## src/rtl/pipe_control.sv

```systemverilog
// ---------------------------------------------------------------------------
// pipe_control
//
// Pipelined main control unit. The opcode of the instruction sitting in ID is
// decoded combinationally and the resulting control bundle is carried through
// the ID/EX, EX/MEM and MEM/WB registers, so every datapath stage sees the
// controls that belong to the instruction it is currently working on. The
// unit also inserts stall bubbles, squashes instructions on a taken branch,
// freezes on a low pipeline enable and counts retired instructions.
//
// Optional feature macro: CTRL_HAZARD_DETECT_EN
//   When defined, ID/EX also stores the rt field and a load-use hazard
//   against the ID instruction's rs/rt raises c_o_stall and inserts a bubble.
//   When undefined, c_i_rs/c_i_rt are ignored and c_o_stall is tied to 0.
//
// Ports:
//   c_clk         clock, rising edge
//   c_rst         synchronous reset, active-high, has priority over c_i_ce
//   c_i_ce        pipeline enable; 0 freezes all stage registers and counter
//   c_i_opcode    opcode of the instruction in ID
//   c_i_rs        rs of the ID instruction (hazard feature only)
//   c_i_rt        rt of the ID instruction (hazard feature only)
//   c_i_stall     external stall, inserts a bubble into ID/EX
//   c_i_flush     branch taken, squashes the ID and EX instructions
//   c_o_RegDst, c_o_ALUSrc, c_o_Branch, c_o_ALUOp   EX-stage controls
//   c_o_MemRead, c_o_MemWrite                        MEM-stage controls
//   c_o_RegWrite, c_o_MemtoReg                       WB-stage controls
//   c_o_illegal   EX-stage instruction carried an undecoded opcode
//   c_o_stall     internal load-use stall request
//   c_o_retired   number of valid instructions that completed WB
// ---------------------------------------------------------------------------
module pipe_control #(
  parameter int OPCODE_WIDTH = 6,
  parameter int RWIDTH       = 5,
  parameter int CNT_WIDTH    = 32
) (
  input  logic                    c_clk,
  input  logic                    c_rst,
  input  logic                    c_i_ce,
  input  logic [OPCODE_WIDTH-1:0] c_i_opcode,
  input  logic [RWIDTH-1:0]       c_i_rs,
  input  logic [RWIDTH-1:0]       c_i_rt,
  input  logic                    c_i_stall,
  input  logic                    c_i_flush,
  output logic                    c_o_RegDst,
  output logic                    c_o_ALUSrc,
  output logic                    c_o_Branch,
  output logic [1:0]              c_o_ALUOp,
  output logic                    c_o_MemRead,
  output logic                    c_o_MemWrite,
  output logic                    c_o_RegWrite,
  output logic                    c_o_MemtoReg,
  output logic                    c_o_illegal,
  output logic                    c_o_stall,
  output logic [CNT_WIDTH-1:0]    c_o_retired
);

  // Opcodes recognised by the decoder
  localparam logic [OPCODE_WIDTH-1:0] OP_RTYPE = OPCODE_WIDTH'(6'b000000);
  localparam logic [OPCODE_WIDTH-1:0] OP_LW    = OPCODE_WIDTH'(6'b100011);
  localparam logic [OPCODE_WIDTH-1:0] OP_SW    = OPCODE_WIDTH'(6'b101011);
  localparam logic [OPCODE_WIDTH-1:0] OP_BEQ   = OPCODE_WIDTH'(6'b000100);
  localparam logic [OPCODE_WIDTH-1:0] OP_ADDI  = OPCODE_WIDTH'(6'b001000);

  // Full control bundle produced in ID and held in ID/EX
  typedef struct packed {
    logic       regDst;
    logic       aluSrc;
    logic       branch;
    logic [1:0] aluOp;
    logic       memRead;
    logic       memWrite;
    logic       regWrite;
    logic       memtoReg;
    logic       illegal;
  } ctrl_t;

  // Subset still needed once the instruction has left EX
  typedef struct packed {
    logic memRead;
    logic memWrite;
    logic regWrite;
    logic memtoReg;
  } memCtrl_t;

  // Subset still needed once the instruction has left MEM
  typedef struct packed {
    logic regWrite;
    logic memtoReg;
  } wbCtrl_t;

  // How the pipeline moves on the coming edge
  typedef enum logic [1:0] {
    ADV_HOLD,
    ADV_NORMAL,
    ADV_STALL,
    ADV_FLUSH
  } advance_e;

  ctrl_t                idCtrl;

  logic                 exValid_q,  exValid_d;
  ctrl_t                exCtrl_q,   exCtrl_d;
  logic                 memValid_q, memValid_d;
  memCtrl_t             memCtrl_q,  memCtrl_d;
  logic                 wbValid_q,  wbValid_d;
  wbCtrl_t              wbCtrl_q,   wbCtrl_d;
  logic [CNT_WIDTH-1:0] retired_q,  retired_d;

  logic                 hazardStall;
  advance_e             advMode;

  // Main decoder: any opcode outside the table still enters the pipe as a
  // valid instruction, but with every control low and the illegal flag set,
  // so it flows to WB without writing anything.
  always_comb begin
    idCtrl = '0;
    case (c_i_opcode)
      OP_RTYPE: begin
        idCtrl.regDst   = 1'b1;
        idCtrl.regWrite = 1'b1;
        idCtrl.aluOp    = 2'b10;
      end
      OP_LW: begin
        idCtrl.aluSrc   = 1'b1;
        idCtrl.memRead  = 1'b1;
        idCtrl.memtoReg = 1'b1;
        idCtrl.regWrite = 1'b1;
        idCtrl.aluOp    = 2'b00;
      end
      OP_SW: begin
        idCtrl.aluSrc   = 1'b1;
        idCtrl.memWrite = 1'b1;
        idCtrl.aluOp    = 2'b00;
      end
      OP_BEQ: begin
        idCtrl.branch   = 1'b1;
        idCtrl.aluOp    = 2'b01;
      end
      OP_ADDI: begin
        idCtrl.aluSrc   = 1'b1;
        idCtrl.regWrite = 1'b1;
        idCtrl.aluOp    = 2'b00;
      end
      default: begin
        idCtrl.illegal  = 1'b1;
      end
    endcase
  end

`ifdef CTRL_HAZARD_DETECT_EN
  logic [RWIDTH-1:0] exRt_q, exRt_d;
  logic              loadUse;

  // Load-use detection: a load in EX whose destination (rt) is read by the
  // ID instruction must let the load get one stage ahead first. Register 0
  // is hard-wired, so it never creates a dependency. A flush kills the ID
  // instruction anyway, and reset discards everything, so neither needs the
  // stall.
  always_comb begin
    loadUse     = exValid_q & exCtrl_q.memRead &
                  ((exRt_q == c_i_rs) | (exRt_q == c_i_rt)) &
                  (exRt_q != '0);
    hazardStall = loadUse & ~c_rst & ~c_i_flush;
  end
`else
  logic unusedHazardInputs;

  // Without the hazard unit the register fields have no consumer.
  assign unusedHazardInputs = ^{c_i_rs, c_i_rt};
  assign hazardStall        = 1'b0;
`endif

  // Pick the edge behaviour: a frozen pipe ignores stall and flush, and a
  // flush already bubbles ID/EX, so it overrides any stall request.
  always_comb begin
    advMode = ADV_NORMAL;
    if (!c_i_ce) begin
      advMode = ADV_HOLD;
    end else if (c_i_flush) begin
      advMode = ADV_FLUSH;
    end else if (c_i_stall | hazardStall) begin
      advMode = ADV_STALL;
    end
  end

  // Stage register next-state. MEM/WB always takes EX/MEM whenever the pipe
  // moves, so the oldest instruction completes even across a flush.
  always_comb begin
    exValid_d  = exValid_q;
    exCtrl_d   = exCtrl_q;
    memValid_d = memValid_q;
    memCtrl_d  = memCtrl_q;
    wbValid_d  = wbValid_q;
    wbCtrl_d   = wbCtrl_q;
`ifdef CTRL_HAZARD_DETECT_EN
    exRt_d     = exRt_q;
`endif

    case (advMode)
      ADV_NORMAL: begin
        exValid_d  = 1'b1;
        exCtrl_d   = idCtrl;
`ifdef CTRL_HAZARD_DETECT_EN
        exRt_d     = c_i_rt;
`endif
        memValid_d = exValid_q;
        memCtrl_d  = '{memRead:  exCtrl_q.memRead,
                       memWrite: exCtrl_q.memWrite,
                       regWrite: exCtrl_q.regWrite,
                       memtoReg: exCtrl_q.memtoReg};
        wbValid_d  = memValid_q;
        wbCtrl_d   = '{regWrite: memCtrl_q.regWrite,
                       memtoReg: memCtrl_q.memtoReg};
      end
      ADV_STALL: begin
        exValid_d  = 1'b0;
        exCtrl_d   = '0;
`ifdef CTRL_HAZARD_DETECT_EN
        exRt_d     = '0;
`endif
        memValid_d = exValid_q;
        memCtrl_d  = '{memRead:  exCtrl_q.memRead,
                       memWrite: exCtrl_q.memWrite,
                       regWrite: exCtrl_q.regWrite,
                       memtoReg: exCtrl_q.memtoReg};
        wbValid_d  = memValid_q;
        wbCtrl_d   = '{regWrite: memCtrl_q.regWrite,
                       memtoReg: memCtrl_q.memtoReg};
      end
      ADV_FLUSH: begin
        exValid_d  = 1'b0;
        exCtrl_d   = '0;
`ifdef CTRL_HAZARD_DETECT_EN
        exRt_d     = '0;
`endif
        memValid_d = 1'b0;
        memCtrl_d  = '0;
        wbValid_d  = memValid_q;
        wbCtrl_d   = '{regWrite: memCtrl_q.regWrite,
                       memtoReg: memCtrl_q.memtoReg};
      end
      default: begin
      end
    endcase
  end

  // Retire counter: an instruction retires on the edge that moves it out of
  // MEM/WB, so the count follows the WB valid bit seen before the edge.
  always_comb begin
    retired_d = retired_q;
    if (c_i_ce && wbValid_q) begin
      retired_d = retired_q + CNT_WIDTH'(1);
    end
  end

  // Stage registers and counter; reset turns every stage into a bubble.
  always_ff @(posedge c_clk) begin
    if (c_rst) begin
      exValid_q  <= 1'b0;
      exCtrl_q   <= '0;
      memValid_q <= 1'b0;
      memCtrl_q  <= '0;
      wbValid_q  <= 1'b0;
      wbCtrl_q   <= '0;
      retired_q  <= '0;
`ifdef CTRL_HAZARD_DETECT_EN
      exRt_q     <= '0;
`endif
    end else begin
      exValid_q  <= exValid_d;
      exCtrl_q   <= exCtrl_d;
      memValid_q <= memValid_d;
      memCtrl_q  <= memCtrl_d;
      wbValid_q  <= wbValid_d;
      wbCtrl_q   <= wbCtrl_d;
      retired_q  <= retired_d;
`ifdef CTRL_HAZARD_DETECT_EN
      exRt_q     <= exRt_d;
`endif
    end
  end

  assign c_o_RegDst   = exCtrl_q.regDst;
  assign c_o_ALUSrc   = exCtrl_q.aluSrc;
  assign c_o_Branch   = exCtrl_q.branch;
  assign c_o_ALUOp    = exCtrl_q.aluOp;
  assign c_o_illegal  = exCtrl_q.illegal;
  assign c_o_MemRead  = memCtrl_q.memRead;
  assign c_o_MemWrite = memCtrl_q.memWrite;
  assign c_o_RegWrite = wbCtrl_q.regWrite;
  assign c_o_MemtoReg = wbCtrl_q.memtoReg;
  assign c_o_stall    = hazardStall;
  assign c_o_retired  = retired_q;

endmodule

```

## config.mk

```make
export PLATFORM = asap7
export DESIGN_NAME = pipe_control
export DESIGN_NICKNAME = d
export VERILOG_FILES = /design/src/rtl/pipe_control.sv
export SDC_FILE = /design/constraint.sdc
export NUM_CORES = 1
export LEC_CHECK = 0
export BUFFER_PORTS_ARGS = -buffer_cell BUFx4_ASAP7_75t_R
export CELL_PAD_IN_SITES_DETAIL_PLACEMENT = 0
export CELL_PAD_IN_SITES_GLOBAL_PLACEMENT = 2
export CORE_MARGIN = 1.5
export CORE_UTILIZATION = 34
export CORNER = BC
export CTS_CLUSTER_SIZE = 40
export DETAILED_ROUTE_END_ITERATION = 10
export GPL_TIMING_DRIVEN = 0
export PLACE_DENSITY_LB_ADDON = 0.1
export SLEW_MARGIN = 20
export SYNTH_ARGS = -nofsm -noshare
export SYNTH_HDL_FRONTEND = slang
export SYNTH_SLANG_ARGS = --single-unit
```

## constraint.sdc

```tcl
# times in ps, capacitances in fF
create_clock -name c_clk -period 265 [get_ports c_clk]
set_input_delay 0 -clock c_clk [delete_from_list [all_inputs] [get_ports c_clk]]
set_output_delay 0 -clock c_clk [all_outputs]
set_load 3 [all_outputs]
```

==> flow_metrics.tcl, run 1 <==
set metrics [dict create \
    status "finished clean" \
    io_buffers 51 \
    seq_area_frac_synth_pct 39.31 \
    startpoint_type "flip-flop" \
    synth_comb_area_leader "simple AND/OR/NAND/NOR gates" \
    placed_cells 408 \
    synth-adder-area-share_pct 0 \
    instances_no_fill 421 \
    ys_warn_count 1 \
    min_period_over_period_pct 81.23 \
    synth_area_leaders "DFFHQNx1, OR3x1, XNOR2x2" \
    worstHoldPathType "in -> reg" \
    crit_chain "OR2x2 -> OR5x1 -> OR5x1 -> OR5x1 -> OAI21x1" \
    max_freq_mhz 4645 \
    cp_data_arrival_time_ps 246 \
    seq_area_sq_um 13.71 \
    initial_core_util_pct 34.56 \
    power.total_uw 411.6 \
    finClkSkew_ps 4.347 \
    core.rowCount 37 \
    drc 0 \
    cap_violations 0 \
    grt_pass1_vias 2444 \
    period_minus_slack_ps 215.3 \
    synth_nets 304 \
    die_area_sq_um 172.3 \
    clock-sinks 47 \
    clkLatencyLatePin_ps 41 \
    postRouteAntennaNets 0 \
    finalHoldViolations 0 \
    synth_top_cell_area_share_pct 39.31 \
    ir_drop_v 0.002475 \
    grt_pass1_wl_microns 1207 \
    fp.dieH_microns 13.13 \
    layout-drive-gt1-share_pct 40.63 \
    synth-xor-area-share_pct 8.407 \
    critPathRequiredTime_ps 296 \
    avgRoutedWirePerCell_microns 1.805 \
    power_density_nw_per_um2 9533 \
    grt_util_all_layers_pct 5.346 \
    yosys.area.top_type "DFFHQNx1" \
    synth_compound_area_share_pct 9.578 \
    setup_tns_ps 0 \
    routabilityCongestion 0.5039 \
    finish.utilization_pct 42.80 \
    ys_top_cells_by_count "DFFHQNx1, INVx1, OR3x1" \
    worstSetupEndpointType "flip-flop" \
    viasPerCell 6.069 \
    drtIter0Drc 34 \
    cp_top_family "simple AND/OR/NAND/NOR gates" \
    antenna_cells 0 \
    cts_buffer_depth 2 \
    synth-seq-cells 47 \
    fill_cells 574 \
    dieWidth_microns 13.13 \
    dp_hpwl_microns 572.8 \
    path_clk_slew_ps 30 \
    drv_slew 0 \
    root_buffer "BUFx2" \
    num_vias 2555 \
    crit_buf_inv 0 \
    cpMostUsedCell "OR5x1" \
    tightest_slew_ps 49.01 \
    grt_max_degree 13 \
    post-cts-setup-buffers 0 \
    synth_cell_types 23 \
    core-area_sq_um 100.9 \
    numCtsBuffers 5 \
    setup_violations 0 \
    cts_tree "done" \
    syn_avg_cell_area_sq_um 0.1232 \
    ys.flop_type "DFFHQNx1" \
    synthSimpleGateAreaFrac_pct 33.42 \
    slowest_stage "DFFHQNx1" \
    finalNetCount 369 \
    cpPeakStageDelay_ps 48 \
    synthCells 283 \
    rsz0062_at_grt "no" \
    slew-limit-headroom_pct 84.68 \
    holdWs_ps 3.258 \
    htree_levels 2 \
    path_class "reg -> reg" \
    grt-ovfl-total 0 \
    synth_area_sq_um 34.86 \
    multi_input_area_sq_um 17.92 \
    synthArstFlopShare_pct 0 \
    drt-total-wl_microns 760 \
    area_growth_syn_to_layout_pct 23.84 \
    worstPathMaxFanout 4 \
    p_leak_nw 28.65 \
    ioPinCount 64 \
    drt-pass1-iter-count 3 \
]
-- stage by stage --
| stage | area [sq um] | worst slack [ps] |
|---|---|---|
| after global placement | 42.22 | 49.21 |
| final | 43.17 | 49.73 |
| after CTS | 43.17 | 48.44 |
| after global routing | 43.17 | 41.84 |
| after detailed placement | 42.22 | 48.21 |
| after floorplan | 34.86 | 62.15 |
-- final cells by class --
class,instances,share of cell area [%]
clock buffers,6,1.013
multi-input cells,174,41.51
well taps,74,4.998
tie cells,1,0.1013
flip-flops and latches,47,31.75
plain buffers,14,2.634
repair buffers,58,13.24
inverters,47,4.762
-- worst register-to-register path, stage delays in order, from the launching register on --
cell and delay (ps):
DFFHQNx1 48, OR2x2 24, OR5x1 43, OR5x1 45, OR5x1 39, OAI21x1 7
-- what timing repair did --
item | 4_1_cts | 5_1_grt
endpoints found under the hold margin | 12 | 0
hold buffers | 7 | 0
resized for setup | 0 | 0
-- power breakdown --
part           switching, mW  internal [mW]  total, mW
Combinational         0.0165         0.0139     0.0303
Clock                 0.0818         0.0306      0.112
Sequential           0.00128          0.268      0.269
-- placed cells by master, fill, tap and decap left out, types with 12 or more instances in the layout --
| cell type | netlist | final |
|---|---|---|
| INVx1 | 47 | 47 |
| AND2x2 | 18 | 18 |
| OR2x2 | 13 | 13 |
| DFFHQNx1 | 47 | 47 |
| NOR2x1 | 12 | 12 |
| OR4x1 | 16 | 16 |
| XNOR2x2 | 15 | 15 |
| BUFx4 | 0 | 51 |
| OR3x1 | 37 | 37 |
| BUFx2 | 10 | 23 |
-- cell families (layout without fill, tap and decap cells) --
kind of cell	after synthesis	after routing
AO/OA/AOI/OAI	30	30
AND/OR/NAND/NOR	126	126
other	1	1
buffers and inverters	61	125
flip-flops	47	47
XOR/XNOR	18	18
-- path summary, 6_finish.rpt --
path | end | slack [ps] | cells after the start | from
worst max-delay path | c_o_retired[17]$_SDFFE_PP0P_ | 50 | 5 | c_o_retired[2]$_SDFFE_PP0P_
worst min-delay path | c_o_ALUOp[0]$_SDFFE_PP0P_ | 3 | 5 | c_i_opcode[3]
worst max register to register | c_o_retired[17]$_SDFFE_PP0P_ | 50 | 5 | c_o_retired[2]$_SDFFE_PP0P_
worst min register to register | c_o_ALUSrc$_SDFFE_PP0P_ | 48 | 2 | c_o_ALUSrc$_SDFFE_PP0P_
-- registers in the layout, indices dropped and copies added (netlist names) --
signal and flops:
c_o_retired 32, exCtrl_q 3, c_o_ALUOp 2, c_o_ALUSrc 1
c_o_MemRead 1, c_o_MemWrite 1, c_o_MemtoReg 1, c_o_RegWrite 1
c_o_illegal 1, exValid_q 1, memCtrl_q 1, memValid_q 1
wbValid_q 1
-- per-layer routing --
layer | track usage, % | wire length (microns)
M4 | 1.981 | 53
M3 | 10.03 | 336
M5 | 1.735 | 25
M2 | 12.35 | 344
M7 | 0 | 0
M6 | 0 | 0
No activity file was read; power rests on OpenSTA's default activity.
==> run 2: changes to the inputs <==
clock period = 217 ps   (was 265 ps; I/O delays follow)
==> flow_metrics.tcl, run 2 (same netlist as run 1, synthesis figures left out) <==
set metrics [dict create \
    ir_drop_v 0.003041 \
    finClkSkew_ps 4.741 \
    max_freq_mhz 4660 \
    drt-total-wl_microns 766 \
    final_common_cell "BUFx4" \
    cp_data_arrival_time_ps 245 \
    worstHoldPathType "in -> reg" \
    min_path_cells 5 \
    avgRoutedWirePerCell_microns 1.798 \
    drt-pass1-iter-count 3 \
    dieWidth_microns 13.13 \
    postRouteAntennaNets 0 \
    power.total_uw 502.5 \
    die_area_sq_um 172.3 \
    worstPathMaxFanout 5 \
    io_buffers 51 \
    core-area_sq_um 100.9 \
    setup_violations 0 \
    ioPinCount 64 \
    wl_m4_microns 51 \
    finalNetCount 374 \
    rrSetupSlack_ps 2 \
    drtIter0Drc 30 \
    num_vias 2587 \
    finalHoldViolations 0 \
    m2_length_microns 349 \
    instances_no_fill 426 \
    p_seq_share_pct 65.3 \
    cts_buffer_depth 2 \
    drv_slew 0 \
    dp_hpwl_microns 572.8 \
    path_class "reg -> reg" \
    clock-sinks 47 \
    core.rowCount 37 \
    routabilityCongestion 0.5039 \
    wl_m3_microns 340 \
    cts_tree "done" \
    status "finished clean" \
    tightest_slew_ps 48.74 \
    numCtsBuffers 5 \
    worstSetupEndpointType "flip-flop" \
    holdWs_ps 3.293 \
    grt_pass1_vias 2444 \
    htree_levels 2 \
    antenna_cells 0 \
    holdPathEnd "c_o_ALUOp[0]$_SDFFE_PP0P_" \
    cap_violations 0 \
    p_sw_share_pct 24.16 \
    largest_reg_flops 32 \
    power_density_nw_per_um2 11520 \
    root_buffer "BUFx2" \
    placed_cells 408 \
    finish.utilization_pct 43.26 \
    period_minus_slack_ps 214.6 \
    grt_util_all_layers_pct 5.346 \
    p_sw_uw 121.4 \
    min_from "c_i_opcode[3]" \
    reg2reg_depth 5 \
    crit_path_start "c_o_retired[1]$_SDFFE_PP0P_" \
    min_period_over_period_pct 98.89 \
    r2r-start "c_o_retired[1]$_SDFFE_PP0P_" \
    initial_core_util_pct 34.56 \
    grt_max_degree 13 \
    area_growth_syn_to_layout_pct 25.18 \
    path_clk_slew_ps 31 \
    grt-ovfl-total 0 \
    p_leak_nw 29.52 \
    drc 0 \
    r2r-end "c_o_retired[17]$_SDFFE_PP0P_" \
    layout-drive-gt1-share_pct 42.05 \
    setup_tns_ps 0 \
    power_frac_comb_pct 7.4 \
    startpoint_type "flip-flop" \
    critPathRequiredTime_ps 248 \
    viasPerCell 6.073 \
    fp.dieH_microns 13.13 \
    p_int_uw 381.1 \
    clkLatencyLatePin_ps 42 \
    grt_pass1_wl_microns 1207 \
    slew-limit-headroom_pct 84.77 \
    final_cell_mix "BUFx4, INVx1, DFFHQNx1" \
    p_clk_share_pct 27.3 \
]
## run 2: cell count changes in the layout (fill, tap and decap cells not counted)
cell | before | now
BUFx3 | 3 | 8
DFFHQNx1 | 47 | 46
DFFHQNx2 | 0 | 1
OR4x1 | 16 | 15
OR4x2 | 0 | 1
## run 2: metal layers
| layer | track usage [%] | vias up | share of wire, % |
|---|---|---|---|
| M1 | - | 1066 | - |
| M2 | 12.35 | 1369 | 46 |
| M3 | 10.03 | 125 | 44 |
| M4 | 1.981 | 27 | 6.7 |
| M5 | 1.735 | 0 | 3.3 |
| M6 | 0 | 0 | 0 |
| M7 | 0 | - | 0 |
## run 2: how the worst max path moves through the flow
stage	to	slack [ps]	cells after the start
floorplan	c_o_retired[17]$_SDFFE_PP0P_	14	5
global placement	c_o_retired[28]$_SDFFE_PP0P_	1	6
detailed placement	c_o_retired[28]$_SDFFE_PP0P_	0.2	6
CTS	c_o_retired[28]$_SDFFE_PP0P_	0.4	6
global route	c_o_retired[17]$_SDFFE_PP0P_	-0.7	5
finish	c_o_retired[17]$_SDFFE_PP0P_	2	5
## run 2: stage by stage
step	setup WS, ps	cell area [sq um]
CTS	0.4370	43.17
global placement	1.210	42.22
finish	2.404	43.64
global route	-0.7226	43.64
detailed placement	0.2133	42.22
floorplan	14.15	34.86
## run 2: repair_timing
item                       4_1_cts  5_1_grt
gates resized for setup          0        2
hold endpoints to repair        12        0
setup buffers                    0        5
hold buffers                     7        0
setup endpoints to repair        0        6
## run 2: critical path, cell delays in order, from the launching register on
cell,delay (ps)
DFFHQNx1,46
OR2x2,25
OR5x1,43
OR5x1,44
OR5x1,38
OAI21x1,7
## run 2: area by class of cell
| cell class | count | area (sq um) |
|---|---|---|
| Fill cell | 585 | 57.24 |
| Tap cell | 74 | 2.158 |
| Inverter | 47 | 2.056 |
| Timing Repair Buffer | 63 | 6.153 |
| Tie cell | 1 | 0.04374 |
| Multi-Input combinational cell | 174 | 17.93 |
| Clock buffer | 6 | 0.4374 |
| Buffer | 14 | 1.137 |
| Sequential cell | 47 | 13.72 |
## run 2: power groups by stage
stage | Sequential [mW] | Combinational (mW) | Clock, mW
6_report | 0.328 | 0.0371 | 0.137
5_1_grt | 0.329 | 0.0394 | 0.149
4_1_cts | 0.328 | 0.0376 | 0.140
3_5_place_dp | 0.341 | 0.0350 | 0
3_3_place_gp | 0.341 | 0.0349 | 0
2_1_floorplan | 0.341 | 0.0216 | 0
